File: src/rtl/alu_arbiter_if.sv
// rtl/alu_arbiter_if.sv - request, ALU and response bus shared by alu_arbiter and its neighbours
interface alu_arbiter_if #(
    parameter int XLEN = 32
);
    // Requester port 0
    logic            req0_valid;
    logic            req0_ready;
    logic [2:0]      req0_funct3;
    logic            req0_funct7_5;
    logic [XLEN-1:0] req0_i1;
    logic [XLEN-1:0] req0_i2;

    // Requester port 1
    logic            req1_valid;
    logic            req1_ready;
    logic [2:0]      req1_funct3;
    logic            req1_funct7_5;
    logic [XLEN-1:0] req1_i1;
    logic [XLEN-1:0] req1_i2;

    // Shared ALU
    logic [2:0]      alu_funct3;
    logic            alu_funct7_5;
    logic [XLEN-1:0] alu_i1;
    logic [XLEN-1:0] alu_i2;
    logic [XLEN-1:0] alu_out;

    // Response register
    logic            rsp_valid;
    logic            rsp_ready;
    logic            rsp_id;
    logic [XLEN-1:0] rsp_data;

    // Arbiter side
    modport slave (
        input  req0_valid, req0_funct3, req0_funct7_5, req0_i1, req0_i2,
        output req0_ready,
        input  req1_valid, req1_funct3, req1_funct7_5, req1_i1, req1_i2,
        output req1_ready,
        output alu_funct3, alu_funct7_5, alu_i1, alu_i2,
        input  alu_out,
        output rsp_valid, rsp_id, rsp_data,
        input  rsp_ready
    );

    // Requesters, ALU and response consumer side
    modport master (
        output req0_valid, req0_funct3, req0_funct7_5, req0_i1, req0_i2,
        input  req0_ready,
        output req1_valid, req1_funct3, req1_funct7_5, req1_i1, req1_i2,
        input  req1_ready,
        input  alu_funct3, alu_funct7_5, alu_i1, alu_i2,
        output alu_out,
        input  rsp_valid, rsp_id, rsp_data,
        output rsp_ready
    );
endinterface

File: src/rtl/alu_arbiter.sv
// rtl/alu_arbiter.sv - two-port arbiter for one registered ALU; ALU_ARB_RR_EN selects round-robin over fixed priority
module alu_arbiter #(
    parameter int XLEN = 32
) (
    input  logic          clk,
    input  logic          rst,
    alu_arbiter_if.slave  bus
);

    typedef enum logic [1:0] {
        IDLE = 2'd0,
        EXEC = 2'd1,
        HOLD = 2'd2
    } state_t;

    state_t          state_q, state_d;
    logic            inflight_id_q, inflight_id_d;
    logic            rsp_valid_q, rsp_valid_d;
    logic            rsp_id_q, rsp_id_d;
    logic [XLEN-1:0] rsp_data_q, rsp_data_d;
`ifdef ALU_ARB_RR_EN
    logic            last_q, last_d;
`endif

    logic            issue;
    logic            grant0;
    logic            grant1;
    logic [2:0]      alu_funct3;
    logic            alu_funct7_5;
    logic [XLEN-1:0] alu_i1;
    logic [XLEN-1:0] alu_i2;

    // Pick at most one winner while the ALU slot is free (idle, or held result being drained)
    always_comb begin
        issue = !rst && ((state_q == IDLE) || ((state_q == HOLD) && bus.rsp_ready));
`ifdef ALU_ARB_RR_EN
        // On conflict the port that did not win last time goes first
        grant1 = issue && bus.req1_valid && (!bus.req0_valid || !last_q);
        grant0 = issue && bus.req0_valid && !grant1;
`else
        // Port 0 always wins a conflict; port 1 only gets idle slots
        grant0 = issue && bus.req0_valid;
        grant1 = issue && bus.req1_valid && !bus.req0_valid;
`endif
    end

    // Steer the winner's operation onto the ALU; zeros when nothing is granted
    always_comb begin
        alu_funct3   = 3'b000;
        alu_funct7_5 = 1'b0;
        alu_i1       = '0;
        alu_i2       = '0;
        if (grant0) begin
            alu_funct3   = bus.req0_funct3;
            alu_funct7_5 = bus.req0_funct7_5;
            alu_i1       = bus.req0_i1;
            alu_i2       = bus.req0_i2;
        end else if (grant1) begin
            alu_funct3   = bus.req1_funct3;
            alu_funct7_5 = bus.req1_funct7_5;
            alu_i1       = bus.req1_i1;
            alu_i2       = bus.req1_i2;
        end
    end

    // Next-state logic: grant -> EXEC, capture ALU result -> HOLD, drain -> IDLE or re-issue
    always_comb begin
        state_d       = state_q;
        inflight_id_d = inflight_id_q;
        rsp_valid_d   = rsp_valid_q;
        rsp_id_d      = rsp_id_q;
        rsp_data_d    = rsp_data_q;
`ifdef ALU_ARB_RR_EN
        last_d        = last_q;
        if (grant0 || grant1) begin
            last_d = grant1;
        end
`endif
        case (state_q)
            IDLE: begin
                if (grant0 || grant1) begin
                    state_d       = EXEC;
                    inflight_id_d = grant1;
                end
            end
            EXEC: begin
                // The registered ALU output now reflects the granted operands
                rsp_data_d  = bus.alu_out;
                rsp_id_d    = inflight_id_q;
                rsp_valid_d = 1'b1;
                state_d     = HOLD;
            end
            HOLD: begin
                if (bus.rsp_ready) begin
                    rsp_valid_d = 1'b0;
                    if (grant0 || grant1) begin
                        state_d       = EXEC;
                        inflight_id_d = grant1;
                    end else begin
                        state_d = IDLE;
                    end
                end
            end
            default: begin
                state_d     = IDLE;
                rsp_valid_d = 1'b0;
            end
        endcase
    end

    // State and response registers; reset drops any in-flight or held result
    always_ff @(posedge clk) begin
        if (rst) begin
            state_q       <= IDLE;
            inflight_id_q <= 1'b0;
            rsp_valid_q   <= 1'b0;
            rsp_id_q      <= 1'b0;
            rsp_data_q    <= '0;
`ifdef ALU_ARB_RR_EN
            last_q        <= 1'b1;
`endif
        end else begin
            state_q       <= state_d;
            inflight_id_q <= inflight_id_d;
            rsp_valid_q   <= rsp_valid_d;
            rsp_id_q      <= rsp_id_d;
            rsp_data_q    <= rsp_data_d;
`ifdef ALU_ARB_RR_EN
            last_q        <= last_d;
`endif
        end
    end

    assign bus.req0_ready   = grant0;
    assign bus.req1_ready   = grant1;
    assign bus.alu_funct3   = alu_funct3;
    assign bus.alu_funct7_5 = alu_funct7_5;
    assign bus.alu_i1       = alu_i1;
    assign bus.alu_i2       = alu_i2;
    assign bus.rsp_valid    = rsp_valid_q;
    assign bus.rsp_id       = rsp_id_q;
    assign bus.rsp_data     = rsp_data_q;

endmodule

File: src/flat_wrapper.sv
// flat-port wrapper written by rule: the top's interface ports become plain ports
module alu_arbiter_flat 
#(
    parameter int XLEN = 32
)
  (clk, rst, bus_req0_valid, bus_req0_funct3, bus_req0_funct7_5, bus_req0_i1, bus_req0_i2, bus_req0_ready, bus_req1_valid, bus_req1_funct3, bus_req1_funct7_5, bus_req1_i1, bus_req1_i2, bus_req1_ready, bus_alu_funct3, bus_alu_funct7_5, bus_alu_i1, bus_alu_i2, bus_alu_out, bus_rsp_valid, bus_rsp_id, bus_rsp_data, bus_rsp_ready);
  alu_arbiter_if #(.XLEN(XLEN)) bus_i ();
  input  logic clk;
  input  logic rst;
  input wire logic [$bits(bus_i.req0_valid)-1:0] bus_req0_valid;
  input wire logic [$bits(bus_i.req0_funct3)-1:0] bus_req0_funct3;
  input wire logic [$bits(bus_i.req0_funct7_5)-1:0] bus_req0_funct7_5;
  input wire logic [$bits(bus_i.req0_i1)-1:0] bus_req0_i1;
  input wire logic [$bits(bus_i.req0_i2)-1:0] bus_req0_i2;
  output wire logic [$bits(bus_i.req0_ready)-1:0] bus_req0_ready;
  input wire logic [$bits(bus_i.req1_valid)-1:0] bus_req1_valid;
  input wire logic [$bits(bus_i.req1_funct3)-1:0] bus_req1_funct3;
  input wire logic [$bits(bus_i.req1_funct7_5)-1:0] bus_req1_funct7_5;
  input wire logic [$bits(bus_i.req1_i1)-1:0] bus_req1_i1;
  input wire logic [$bits(bus_i.req1_i2)-1:0] bus_req1_i2;
  output wire logic [$bits(bus_i.req1_ready)-1:0] bus_req1_ready;
  output wire logic [$bits(bus_i.alu_funct3)-1:0] bus_alu_funct3;
  output wire logic [$bits(bus_i.alu_funct7_5)-1:0] bus_alu_funct7_5;
  output wire logic [$bits(bus_i.alu_i1)-1:0] bus_alu_i1;
  output wire logic [$bits(bus_i.alu_i2)-1:0] bus_alu_i2;
  input wire logic [$bits(bus_i.alu_out)-1:0] bus_alu_out;
  output wire logic [$bits(bus_i.rsp_valid)-1:0] bus_rsp_valid;
  output wire logic [$bits(bus_i.rsp_id)-1:0] bus_rsp_id;
  output wire logic [$bits(bus_i.rsp_data)-1:0] bus_rsp_data;
  input wire logic [$bits(bus_i.rsp_ready)-1:0] bus_rsp_ready;
  assign bus_i.req0_valid = bus_req0_valid;
  assign bus_i.req0_funct3 = bus_req0_funct3;
  assign bus_i.req0_funct7_5 = bus_req0_funct7_5;
  assign bus_i.req0_i1 = bus_req0_i1;
  assign bus_i.req0_i2 = bus_req0_i2;
  assign bus_req0_ready = bus_i.req0_ready;
  assign bus_i.req1_valid = bus_req1_valid;
  assign bus_i.req1_funct3 = bus_req1_funct3;
  assign bus_i.req1_funct7_5 = bus_req1_funct7_5;
  assign bus_i.req1_i1 = bus_req1_i1;
  assign bus_i.req1_i2 = bus_req1_i2;
  assign bus_req1_ready = bus_i.req1_ready;
  assign bus_alu_funct3 = bus_i.alu_funct3;
  assign bus_alu_funct7_5 = bus_i.alu_funct7_5;
  assign bus_alu_i1 = bus_i.alu_i1;
  assign bus_alu_i2 = bus_i.alu_i2;
  assign bus_i.alu_out = bus_alu_out;
  assign bus_rsp_valid = bus_i.rsp_valid;
  assign bus_rsp_id = bus_i.rsp_id;
  assign bus_rsp_data = bus_i.rsp_data;
  assign bus_i.rsp_ready = bus_rsp_ready;
  alu_arbiter #(.XLEN(XLEN)) u_core (.clk(clk), .rst(rst), .bus(bus_i));
endmodule
File: config.mk
export PLATFORM = asap7
export DESIGN_NAME = alu_arbiter_flat
export DESIGN_NICKNAME = d
export VERILOG_FILES = /design/src/rtl/alu_arbiter_if.sv /design/src/rtl/alu_arbiter.sv /design/src/flat_wrapper.sv
export SDC_FILE = /design/constraint.sdc
export NUM_CORES = 1
export LEC_CHECK = 0
export ABC_AREA = 1
export BUFFER_PORTS_ARGS = -buffer_cell BUFx2_ASAP7_75t_R
export CAP_MARGIN = 10
export CORE_ASPECT_RATIO = 0.9
export CORE_UTILIZATION = 41
export CORNER = BC
export CTS_BUF_LIST = BUFx4_ASAP7_75t_R
export DETAILED_ROUTE_END_ITERATION = 16
export HOLD_SLACK_MARGIN = 5.0
export PLACE_DENSITY = 0.89
export SLEW_MARGIN = 20
export SYNTH_ARGS = -nofsm -noshare
export SYNTH_HDL_FRONTEND = slang
export SYNTH_SLANG_ARGS = --single-unit
File: constraint.sdc
# times in ps, capacitances in fF
create_clock -name clk -period 180 [get_ports clk]
set_input_delay 18 -clock clk [delete_from_list [all_inputs] [get_ports clk]]
set_output_delay 18 -clock clk [all_outputs]
set_load 5 [all_outputs]
Word-level counts from Yosys, hierarchy flattened. Index checks and enable logic that the tools add are counted.

Equality and inequality tests: 4. Reductions and logical operators: 14. Multiplexer cells: 17. Bitwise logic cells: 1.

Operators by type and width (count): 32-bit two-way mux (4); 1-bit two-way mux (6); 3-bit two-way mux (2); 2-bit case mux with 3 select lines (1); 2-bit AND reduction (3); 1-bit logical AND (5); 2-bit two-way mux (2); 2-bit != test, second input constant (2); 1-bit case mux with 3 select lines (1); 2-bit by 1-bit equality test with 1-bit output, second input constant (1); 2-bit equality test, second input constant (1); 1-bit zero test (2); 2-bit zero test (1); 1-bit logical OR (2); 1-bit case mux with 2 select lines (1); 2-bit nonzero test (1); 1-bit inverter (1).

Flip-flop bits (word level): 37. Word-level logic and storage cells: 41. Output and inout port bits: 104. Input bits: 173.

Depth between registers and ports, before layout. Gate-level depths: netlist of run 1.

Depth after elaboration: 10. Gate-level depth with buffers: 8. Depth with buffers taken out: 6.

Worst setup path before layout of run 1. Ideal clock, no wire load.

Path type: reg-to-output. Start: register u_core.state_q[0]. End: output port bus_alu_i2[10]. Cell stages (with the launch flop): 8. Buffers on the path: 2. Data required time: 162.0 ps. Data arrival time: 152.5 ps. Slack: 9.5 ps. Path through: DFFHQNx1 NAND2x2 NOR2x2 AND2x4 BUFx6f BUFx12f NAND2x1 OAI21x1.

Word-level cells in the longest chain between the ends: 8. Elaborated cells between the ends (all ways): 10.

Ends and longest elaborated chain: start: declaration (line alu_arbiter.sv:16) `state_t state_q, state_d;`; start signal: assignment (line alu_arbiter.sv:123) `state_q <= state_d;`; 2-bit equality test (line alu_arbiter.sv:35) `issue = !rst && ((state_q == IDLE) || ((state_q == HOLD) && bus.rsp_ready));`; 1-bit logical AND (line alu_arbiter.sv:35); 1-bit logical OR * (line alu_arbiter.sv:35); 1-bit logical AND * (line alu_arbiter.sv:35); 1-bit logical AND (2 in a row) (line alu_arbiter.sv:43) `grant1 = issue && bus.req1_valid && !bus.req0_valid;`; 32-bit two-way mux (line alu_arbiter.sv:58) `end else if (grant1) begin`; 32-bit two-way mux * (line alu_arbiter.sv:53) `if (grant0) begin`; end: declaration (line flat_wrapper.sv:25) `output wire logic [$bits(bus_i.alu_i2)-1:0] bus_alu_i2;`.

Every way passes the cells marked *; elsewhere a longest branch is shown, timed or not.

Final worst setup path of run 1.
Start: register u_core.state_q[1]. End: output port bus_alu_i1[14].

Word-level cells in the longest chain between the ends: 8. Elaborated cells between the ends (all ways): 10.

Ends and longest elaborated chain: 2-bit equality test (line alu_arbiter.sv:35); 1-bit logical AND (line alu_arbiter.sv:35); 1-bit logical OR * (line alu_arbiter.sv:35); 1-bit logical AND * (line alu_arbiter.sv:35); 1-bit logical AND (2 in a row) (line alu_arbiter.sv:43); 32-bit two-way mux (line alu_arbiter.sv:58); 32-bit two-way mux * (line alu_arbiter.sv:53); end: declaration (line flat_wrapper.sv:24) `output wire logic [$bits(bus_i.alu_i1)-1:0] bus_alu_i1;`.

Marked as above.

==> results of run 1 <==
per-stage QoR:
| step | utilization, % | TNS [ps] | cells | hold WS [ps] |
|---|---|---|---|---|
| global placement | 65.38 | 0 | 723 | 28.55 |
| detailed placement | 65.38 | 0 | 723 | 29.05 |
| finish | 73.24 | -2704 | 775 | 7.565 |
| floorplan | - | 0 | 385 | 12.73 |
| CTS | 73.04 | -2561 | 775 | 7.047 |
| global route | 73.24 | -3146 | 775 | 7.001 |
cell families after synthesis:
| group | count (synthesis) | synth area share, % |
|---|---|---|
| AO/OA/AOI/OAI | 139 | 38.24 |
| buffers and inverters | 133 | 17.25 |
| flip-flops | 37 | 27.16 |
| AND/OR/NAND/NOR | 76 | 17.36 |
worst reg2reg max path, stage delays in order, from the launching register on:
cell      delay [ps]
DFFHQNx1          46
BUFx3             18
INVx1              8
NAND2x1           13
BUFx3             28
OA21x2            26
OA21x2            16
state kept, by name, indices dropped and copies added (netlist names):
name                  count
u_core.bus.rsp_valid      1
u_core.inflight_id_q      1
u_core.bus.rsp_data      32
u_core.state_q            2
u_core.bus.rsp_id         1
cell usage in the layout, fill, tap and decap left out, types with 5 or more instances in the layout:
master,n
BUFx12f,10
BUFx2,242
BUFx3,76
BUFx4,5
BUFx6f,8
DFFHQNx1,37
INVx1,108
NAND2x1,62
NAND2x2,9
OA21x2,66
OAI21x1,69
final cells by class:
cell class                 instances  area, um^2
timing repair buffer             337       28.20
inverter                         110       4.855
clock inverter                     2      0.1458
tap                               68       1.983
fill                             462       25.34
multi-input combinational        216       22.86
sequential                        37       10.79
clock buffer                       5      0.5103
power by group through the flow:
stage	combinational [W]	sequential, W	clock [W]
after floorplan	0.000306	0.000370	0
after global placement	0.000485	0.000370	0
after detailed placement	0.000490	0.000371	0
after CTS	0.000555	0.000360	0.000182
after global routing	0.000576	0.000361	0.000191
final	0.000556	0.000360	0.000178
metal layers:
metal | vias to the layer above | share of wire [%]
M3 | 366 | 44
M1 | 1805 | -
M7 | - | 0
M5 | 8 | 9.8
M6 | 6 | 0.56
M4 | 149 | 17
M2 | 2111 | 28
worst max-delay path by stage:
| stage | cells after the start | startpoint | to |
|---|---|---|---|
| global placement | 7 | u_core.state_q[1] | bus_alu_i1[28] |
| global route | 7 | u_core.state_q[1] | bus_alu_i1[27] |
| finish | 7 | u_core.state_q[1] | bus_alu_i1[14] |
| CTS | 7 | u_core.state_q[1] | bus_alu_i1[15] |
| detailed placement | 7 | u_core.state_q[1] | bus_alu_i1[15] |
| floorplan | 7 | u_core.state_q[0] | bus_alu_i2[10] |
what timing repair did:
| action | in CTS | in global routing |
|---|---|---|
| pin swaps | 4 | 0 |
| setup buffers | 3 | 0 |
| gates cloned | 6 | 0 |
| endpoints found under the setup margin | 70 | 70 |
| hold endpoints to repair | 34 | 0 |
| hold buffers | 36 | 0 |
| resized for setup | 105 | 6 |
==> key figures, run 1 <==
Status
  – Run status: finished with violations
  – Failing checks: negative setup slack

Clock network
  – Worst-skew pair later-pin latency: 42 ps
  – H-tree level count: 2
  – CTS clock-pin slew for the worst setup and hold paths: 17 ps
  – CTS Buf Count: 5
  – CTS root buffer: BUFx4
  – Total clock sinks: 37
  – CTS Buffer Depth: 2
  – TritonCTS clock tree: built

STA
  – Setup skew after layout: 2.390 ps
  – Setup repair after global routing missed its margin: true
  – Peak Freq: 4506 MHz
  – Final period util: 123.3%
  – Slew Viols, Final: 0
  – Final hold vios: 0
  – Final WS setup: -41.93 ps
  – Worst Max-Slew Pin Slew: 68.72 ps
  – Final setup violation count: 70
  – Final worst path period need: 221.9 ps
  – Slew headroom: 78.52%

Die
  – Io pins: 277
  – FP Rows: 34
  – Starting density of the core: 41.96%
  – Die ar.: 140.3 um^2
  – Die height: 11.34 um
  – Placeable Area: 94.68 um^2
  – Die Width: 12.38 um

Detailed routing
  – First-pass iteration count of the detailed router: 3
  – DRT antenna net count: 0
  – Vias: 4,445
  – M4 routed WL: 246 um
  – DRT Wirelength: 1.433 mm
  – Drt wl/cell: 1.849 um
  – Starting DRT DRC Count: 28
  – DR vias/cell: 5.735
  – Drt drc: 0
  – Wl on M2: 403 um
  – M3 wire len: 632 um

Synth
  – Synth cell types: 19
  – Cells after Synth: 385
  – Top cells by count, synth: 109 x INVx1, 70 x NAND2x1, 69 x OAI21x1, 66 x OA21x2, 37 x DFFHQNx1
  – Syn avg cell area: 0.1032 um^2
  – Most numerous cell in the Yosys netlist: INVx1
  – Synth top area cells: DFFHQNx1 27%, OAI21x1 20%, OA21x2 17%
  – Synthesized area: 39.73 um^2
  – Area leader, netlist: DFFHQNx1
  – Total of warnings raised by yosys: 1
  – Asr flop ratio synth: 0%
  – Post-Syn Nets: 558
  – Synth top area share: 27.16%
  – FF+latch count, synth: 37
  – Sequential share of the synthesized area: 27.16%
  – Top FF cell, synth: DFFHQNx1

Placement
  – Count of input and output buffers: 276
  – Place WS: 1.349 ps
  – Placed cell areas: 61.91 um^2
  – DP HPWL: 1.151 mm
  – GPL Wtd Cong: 0.6446

Layout
  – Finished layout cell area: 69.34 um^2
  – P&R area growth vs syn: 74.53%
  – Number of antenna cells inserted: 0
  – Nets@finish: 880
  – Share of layout cells above drive strength 1: 60.40%

Global route
  – Global-route wire length before repair: 2.196 mm
  – Vias in the first global route: 4,793
  – Grt M4 use: 9.639%
  – M3 Usage GRT: 23.72%
  – Gr ovfl total: 0
  – GRT Util Overall: 12.29%
  – Largest net degree at the start of global routing: 36
  – Routing usage on M2: 20.59%
  – Most Crowded Layer GR: M3

Power
  – Worst vdd ir: 0.008943 V
  – Part of the power in combinational logic: 50.8%
  – Pwr per Cell Area: 15,770 nW/um^2
  – Total power: 0.001094 W
  – Switching Power: 0.0004089 W
  – Sequential Power Share: 32.9%
  – Clk pwr share: 16.3%
  – Sw Ratio: 37.38%
  – Leakage: 46.87 nW
  – Int Pwr: 0.0006849 W

Hold path
  – Hold Crit Endpoint: u_core.state_q[0]
  – Hold Path Depth: 4
  – HP Start: bus_req0_valid
  – Worst hold-check path type: primary input to register

Setup path
  – Worst-path cell chain: NOR2x1 -> NOR2x2 -> NAND3x2 -> BUFx6f -> BUFx12f -> OAI21x1 -> BUFx3
  – Critical path required time: 162 ps
  – RR Startpoint: u_core.state_q[0]
  – Critical R2R Capture: u_core.bus.rsp_data[10]
  – Worst R2R Setup Slack: 17 ps
  – Worst path slowest cell: DFFHQNx1
  – CP max FO: 15
  – Worst R2R Path Depth: 6
  – CP max stage delay: 41 ps
  – Worst Setup Path Type: register to primary output
  – CP endpoint kind: primary output
  – CP bufs+invs: 3
  – Startpoint Class: register
  – Critical path's top delay family: buffers and inverters
  – Arrival time at the worst endpoint: 204 ps

Flow run
  – Max-cap violation count: 0
Power figures use the tool's default switching activity.
==> run 2: changes to the inputs <==
Settings changed: MAX_ROUTING_LAYER set to M5.
==> run 2 against run 1 <==
  * The run still ends with negative setup slack unresolved
  * Clock power up 5%
  * Combinational power about the same
  * Critical path type unchanged
  * Critical path depth unchanged
==> key figures, run 2 (synthesis gave the netlist of run 1 again) <==
STA
  – Setup repair after global routing missed its margin: true
  – Slew Viols, Final: 0 (unchanged)
  – Final period util: 124.1% (+0.79 points)
  – Slew headroom: 76.62% (-1.9 points)
  – Final hold slack: 7.482 ps (-0.08263 ps)
  – Setup skew after layout: 1.519 ps (-0.8716 ps)
  – Final hold vios: 0 (unchanged)
  – Worst Max-Slew Pin Slew: 74.82 ps (+6.102 ps)
  – Peak Freq: 4477 MHz (-0.64%)
  – Final worst path period need: 223.4 ps (+1.423 ps)
  – Final setup violation count: 70 (unchanged)
  – Final WS setup: -43.36 ps (-1.423 ps)

Clock network
  – H-tree level count: 2 (unchanged)
  – Total clock sinks: 37 (unchanged)
  – CTS Buf Count: 5 (unchanged)
  – Worst-skew pair later-pin latency: 41 ps (about the same)
  – CTS root buffer: BUFx4
  – TritonCTS clock tree: built
  – CTS clock-pin slew for the worst setup and hold paths: 17 ps (about the same)
  – CTS Buffer Depth: 2 (unchanged)

Layout
  – Finished layout cell area: 69.44 um^2 (+0.15%)
  – Number of flip-flops in the largest register: 32 (unchanged)
  – Commonest non-fill, non-tap cell in the layout: BUFx2
  – Share of layout cells above drive strength 1: 60.17% (-0.23 points)
  – P&R area growth vs syn: 74.79%
  – Number of antenna cells inserted: 0 (unchanged)
  – Most frequent cells in the layout: 243 x BUFx2, 109 x INVx1, 82 x BUFx3, 69 x OAI21x1, 66 x OA21x2
  – Nets@finish: 885 (+0.57%)
  – Final non-filler cell total: 781 (+0.77%)

Detailed routing
  – Wl on M2: 401 um (-0.50%)
  – DRT antenna net count: 0 (unchanged)
  – Vias: 4,480 (+0.79%)
  – First-pass iteration count of the detailed router: 2 (-1)
  – DR vias/cell: 5.736 (about the same)
  – M3 wire len: 648 um (+2.5%)
  – DRT Wirelength: 1.477 mm (+3.1%)
  – Drt drc: 0 (unchanged)
  – Starting DRT DRC Count: 33 (+18%)
  – M4 routed WL: 280 um (+14%)
  – Drt wl/cell: 1.891 um (+2.3%)

Setup path
  – CP max FO: 16 (+1)
  – Startpoint Class: register
  – Critical R2R Capture: u_core.bus.rsp_data[19]
  – RR Startpoint: u_core.state_q[0]
  – Critical path required time: 162 ps (about the same)
  – Worst Setup Path Type: register to primary output
  – CP endpoint kind: primary output
  – Worst R2R Setup Slack: 16 ps (about the same)
  – Arrival time at the worst endpoint: 205 ps (about the same)
  – Worst R2R Path Depth: 6 (unchanged)

Status
  – Failing checks: negative setup slack
  – Run status: finished with violations

Flow run
  – Max-cap violation count: 0 (unchanged)

Hold path
  – Hold Crit Endpoint: u_core.inflight_id_q
  – Worst hold-check path type: primary input to register
  – Hold Path Depth: 4 (unchanged)
  – HP Start: rst

Power
  – Pwr per Cell Area: 15,880 nW/um^2 (+0.64%)
  – Worst vdd ir: 0.008794 V (-1.7%)
  – Leakage: 47.16 nW (+0.61%)
  – Total power: 0.001103 W (+0.79%)

Global route
  – Routing usage on M2: 20.41% (-0.17 points)
  – GRT Util Overall: 16.28% (+4.0 points)
  – Largest net degree at the start of global routing: 36 (unchanged)
  – Global-route wire length before repair: 2.206 mm (+0.46%)
  – M3 Usage GRT: 24.24% (+0.52 points)
  – Vias in the first global route: 4,859 (+1.4%)
  – Most Crowded Layer GR: M3
  – Gr ovfl total: 0 (unchanged)
  – Grt M4 use: 10.51% (+0.87 points)

Die
  – Starting density of the core: 41.96% (unchanged)
  – Placeable Area: 94.68 um^2 (unchanged)
  – Die Width: 12.38 um (unchanged)
  – Io pins: 277 (unchanged)
  – Die ar.: 140.3 um^2 (unchanged)
  – Die height: 11.34 um (unchanged)
  – FP Rows: 34 (unchanged)

Placement
  – DP HPWL: 1.164 mm (+1.2%)
  – Count of input and output buffers: 276 (unchanged)
  – Placed cell areas: 61.99 um^2 (+0.14%)
  – GPL Wtd Cong: 0.7058 (+9.5%)
  – Placed Cells: 724 (+0.14%)
  – Place WS: -1.148 ps (-2.498 ps)
run 2: cell types whose count changed in the layout (fill, tap and decap cells not counted):
cell,before,now
NAND2x2,9,6
INVx5,0,1
INVx1,108,109
NAND2x1,62,65
BUFx12f,10,9
BUFx3,76,82
AND2x4,1,0
INVx4,1,0
BUFx4f,1,0
BUFx6f,8,9
BUFx2,242,243
run 2: final cells by class:
type | count | area [um^2]
Timing Repair Buffer | 343 | 28.56
Clock buffer | 5 | 0.5103
Inverter | 110 | 4.841
Tap cell | 68 | 1.983
Sequential cell | 37 | 10.79
Fill cell | 436 | 25.24
Multi-Input combinational cell | 215 | 22.54
Clock inverter | 3 | 0.2187
run 2: critical path, stage by stage, from the launching register on:
cell	delay, ps
DFFHQNx1	42
NOR2x1	16
NOR2x2	13
AND2x6	24
BUFx12f	19
NAND2x1	14
OAI21x1	10
BUFx3	18
run 2: where the power goes:
group,internal (W),switching (W)
clock network,0.0000749,0.000112
registers,0.000350,0.00000898
logic,0.000262,0.000294
run 2: how the worst max path moves through the flow:
stage | startpoint | endpoint | cells after the start
after global placement | u_core.state_q[1] | bus_alu_i2[6] | 7
after global routing | u_core.state_q[1] | bus_alu_i1[31] | 7
after floorplan | u_core.state_q[0] | bus_alu_i2[10] | 7
final | u_core.state_q[1] | bus_alu_i1[4] | 7
after CTS | u_core.state_q[1] | bus_alu_i2[12] | 8
after detailed placement | u_core.state_q[1] | bus_alu_i2[22] | 7
run 2: timing repair:
action,4_1_cts,5_1_grt
pin swaps,22,8
hold buffers,37,0
cloned,4,1
hold endpoints to repair,34,0
gates resized for setup,95,10
setup endpoints to repair,70,70
setup buffers,5,2
run 2: stage by stage:
stage                     util [%]  setup TNS, ps
after detailed placement     65.48         -3.130
final                        73.34          -2775
after CTS                    72.53          -2820
after floorplan                  -              0
after global routing         73.34          -3255
after global placement       65.48              0
run 2: per-layer routing:
layer	part of all wire (%)	vias to the layer above
M7	0	-
M6	0	0
M5	10	0
M4	19	161
M3	44	430
M2	27	2074
M1	-	1815
==> run 3: changes to the inputs <==
Settings changed: CELL_PAD_IN_SITES_DETAIL_PLACEMENT set to 1, CELL_PAD_IN_SITES_GLOBAL_PLACEMENT set to 2, CORE_UTILIZATION 41 to 20, PLACE_DENSITY 0.89 to 0.87, REMOVE_ABC_BUFFERS set to 1.
==> run 3 against run 2 <==
  * The run still ends with negative setup slack unresolved
  * Sequential power barely moved
  * Global-route usage down 6.3 points
  * Sequential share of layout area decreased by 0.34 points
  * Combinational power is 2% higher
  * Cell area up 2.2%
  * First-iteration DRC count up 45%
  * Setup slack lost 0.28 ps
  * Critical path depth stayed put
  * Power grew 0.21%
  * Register-to-register slack got worse by 5 ps
  * Sequential cell count stayed put
  * Critical endpoint is now bus_alu_i1[14]
  * Highest routed layer unchanged
==> key figures, run 3 (synthesis gave the netlist of run 1 again) <==
Setup path
  – Startpoint Class: register
  – Critical path required time: 162 ps (about the same)
  – RR Startpoint: u_core.state_q[0]
  – Worst R2R Setup Slack: 11 ps (-5 ps)
  – Critical path origin: u_core.state_q[1]
  – Critical R2R Capture: u_core.bus.rsp_data[22]
  – Worst R2R Path Depth: 7 (+1)
  – Arrival time at the worst endpoint: 206 ps (about the same)
  – CP endpoint kind: primary output
  – Worst Setup Path Type: register to primary output
  – CP max FO: 10 (-6)

Die
  – Die Width: 16.86 um (+36%)
  – Starting density of the core: 20.30% (-22 points)
  – Io pins: 277 (unchanged)
  – Die height: 15.37 um (+36%)
  – FP Rows: 49 (+44%)
  – Placeable Area: 195.8 um^2 (+110%)
  – Die ar.: 259.1 um^2 (+85%)

STA
  – Worst Max-Slew Pin Slew: 72.21 ps (-2.612 ps)
  – Setup skew after layout: 2.922 ps (+1.403 ps)
  – Final worst path period need: 223.6 ps (+0.2775 ps)
  – Final WS setup: -43.63 ps (-0.2775 ps)
  – Setup repair after global routing missed its margin: true
  – Peak Freq: 4472 MHz (-0.12%)
  – Final period util: 124.2% (+0.15 points)
  – Slew Viols, Final: 0 (unchanged)
  – Slew headroom: 77.43% (+0.82 points)
  – Final setup violation count: 70 (unchanged)
  – Final hold vios: 0 (unchanged)

Layout
  – Number of antenna cells inserted: 0 (unchanged)
  – Nets@finish: 880 (-0.56%)
  – Fill cell instance count of the final layout: 1,320 (+200%)
  – P&R area growth vs syn: 78.68%
  – Final non-filler cell total: 806 (+3.2%)
  – Share of layout cells above drive strength 1: 63.70% (+3.5 points)
  – Number of flip-flops in the largest register: 32 (unchanged)
  – Final Util: 36.27% (-37 points)
  – Most frequent cells in the layout: 244 x BUFx2, 109 x INVx1, 80 x BUFx3, 69 x OAI21x1, 66 x OA21x2
  – Commonest non-fill, non-tap cell in the layout: BUFx2

Global route
  – Global-route wire length before repair: 2.446 mm (+11%)
  – Vias in the first global route: 4,693 (-3.4%)
  – GRT Util Overall: 10.00% (-6.3 points)
  – Largest net degree at the start of global routing: 36 (unchanged)
  – Gr ovfl total: 0 (unchanged)

Detailed routing
  – First-pass iteration count of the detailed router: 2 (unchanged)
  – Drt drc: 0 (unchanged)
  – Starting DRT DRC Count: 48 (+45%)
  – Drt wl/cell: 2.037 um (+7.7%)
  – DRT antenna net count: 0 (unchanged)
  – Vias: 4,377 (-2.3%)
  – DRT Wirelength: 1.642 mm (+11%)
  – DR vias/cell: 5.431 (-5.3%)

Placement
  – Placed Cells: 755 (+4.3%)
  – DP HPWL: 1.359 mm (+17%)
  – GPL Wtd Cong: 0.6604 (-6.4%)
  – Count of input and output buffers: 276 (unchanged)

Clock network
  – CTS clock-pin slew for the worst setup and hold paths: 18 ps (about the same)
  – CTS root buffer: BUFx4
  – H-tree level count: 2 (unchanged)
  – Total clock sinks: 37 (unchanged)
  – Worst-skew pair later-pin latency: 42 ps (about the same)
  – CTS Buffer Depth: 2 (unchanged)
  – TritonCTS clock tree: built
  – CTS Buf Count: 5 (unchanged)

Hold path
  – HP Start: bus_req0_valid
  – Worst hold-check path type: primary input to register
  – Hold Crit Endpoint: u_core.state_q[0]
  – Hold Path Depth: 4 (unchanged)

Status
  – Run status: finished with violations
  – Failing checks: negative setup slack

Power
  – Pwr per Cell Area: 15,560 nW/um^2 (-2.0%)
  – Leakage: 47.13 nW (about the same)
  – Worst vdd ir: 0.004230 V (-52%)
  – Total power: 0.001105 W (+0.21%)

Flow run
  – Max-cap violation count: 0 (unchanged)
## run 3: stage by stage
stage | hold WS, ps | cell area (um^2) | setup WS, ps | setup TNS (ps)
after floorplan | 12.73 | 37.72 | -181.3 | -14212
after global placement | 28.56 | 63.01 | 2.745 | 0
after detailed placement | 28.82 | 63.01 | 1.345 | 0
after CTS | 5.084 | 69.84 | -41.94 | -2774
after global routing | 7.634 | 70.99 | -50.64 | -3335
final | 7.042 | 70.99 | -43.63 | -2732
## run 3: layout make-up
type                            instances  area [um^2]  share of cell area [%]
Timing Repair Buffer                  337        27.56                   38.82
Multi-Input combinational cell        216        24.26                   34.18
Sequential cell                        37        10.79                   15.20
Inverter                              110        4.841                   6.819
Tap cell                               98        2.858                   4.025
Clock buffer                            5       0.5103                  0.7188
Clock inverter                          3       0.1750                  0.2465
## run 3: metal layers
metal / routed length (um) / vias up / GRT usage, %
M6: 0 / 0 / -
M5: 139 / 0 / 3.666
M1: - / 1806 / -
M4: 354 / 117 / 8.047
M2: 537 / 2073 / 14.08
M3: 610 / 381 / 12.71
M7: 0 / - / -
## run 3: what timing repair did
| item | in CTS | in global routing |
|---|---|---|
| pin swaps | 6 | 3 |
| endpoints found under the hold margin | 34 | 1 |
| setup buffers | 2 | 1 |
| gates resized for setup | 103 | 16 |
| cloned | 3 | 0 |
| hold buffers | 36 | 1 |
| setup endpoints to repair | 70 | 70 |
## run 3: how the worst max path moves through the flow
stage | endpoint | cells past startpoint
2_1_floorplan | bus_req1_ready | 4
3_3_place_gp | bus_alu_i2[8] | 7
3_5_place_dp | bus_alu_i2[8] | 7
4_1_cts | bus_alu_i1[20] | 7
5_1_grt | bus_alu_i1[0] | 7
6_report | bus_alu_i1[14] | 7
## run 3: critical path: stages (launching register included)
cell      delay [ps]
DFFHQNx1          41
NOR2x1            16
NOR2x2            18
AND2x6            25
BUFx12f           18
NAND2x2           11
OAI21x1            9
BUFx3             18
## run 3: where the power goes
group | internal (W) | switching (W) | total (W)
combinational | 0.000262 | 0.000304 | 0.000566
clock | 0.0000721 | 0.000107 | 0.000179
sequential | 0.000351 | 0.00000886 | 0.000360
total | 0.000685 | 0.000420 | 0.00110
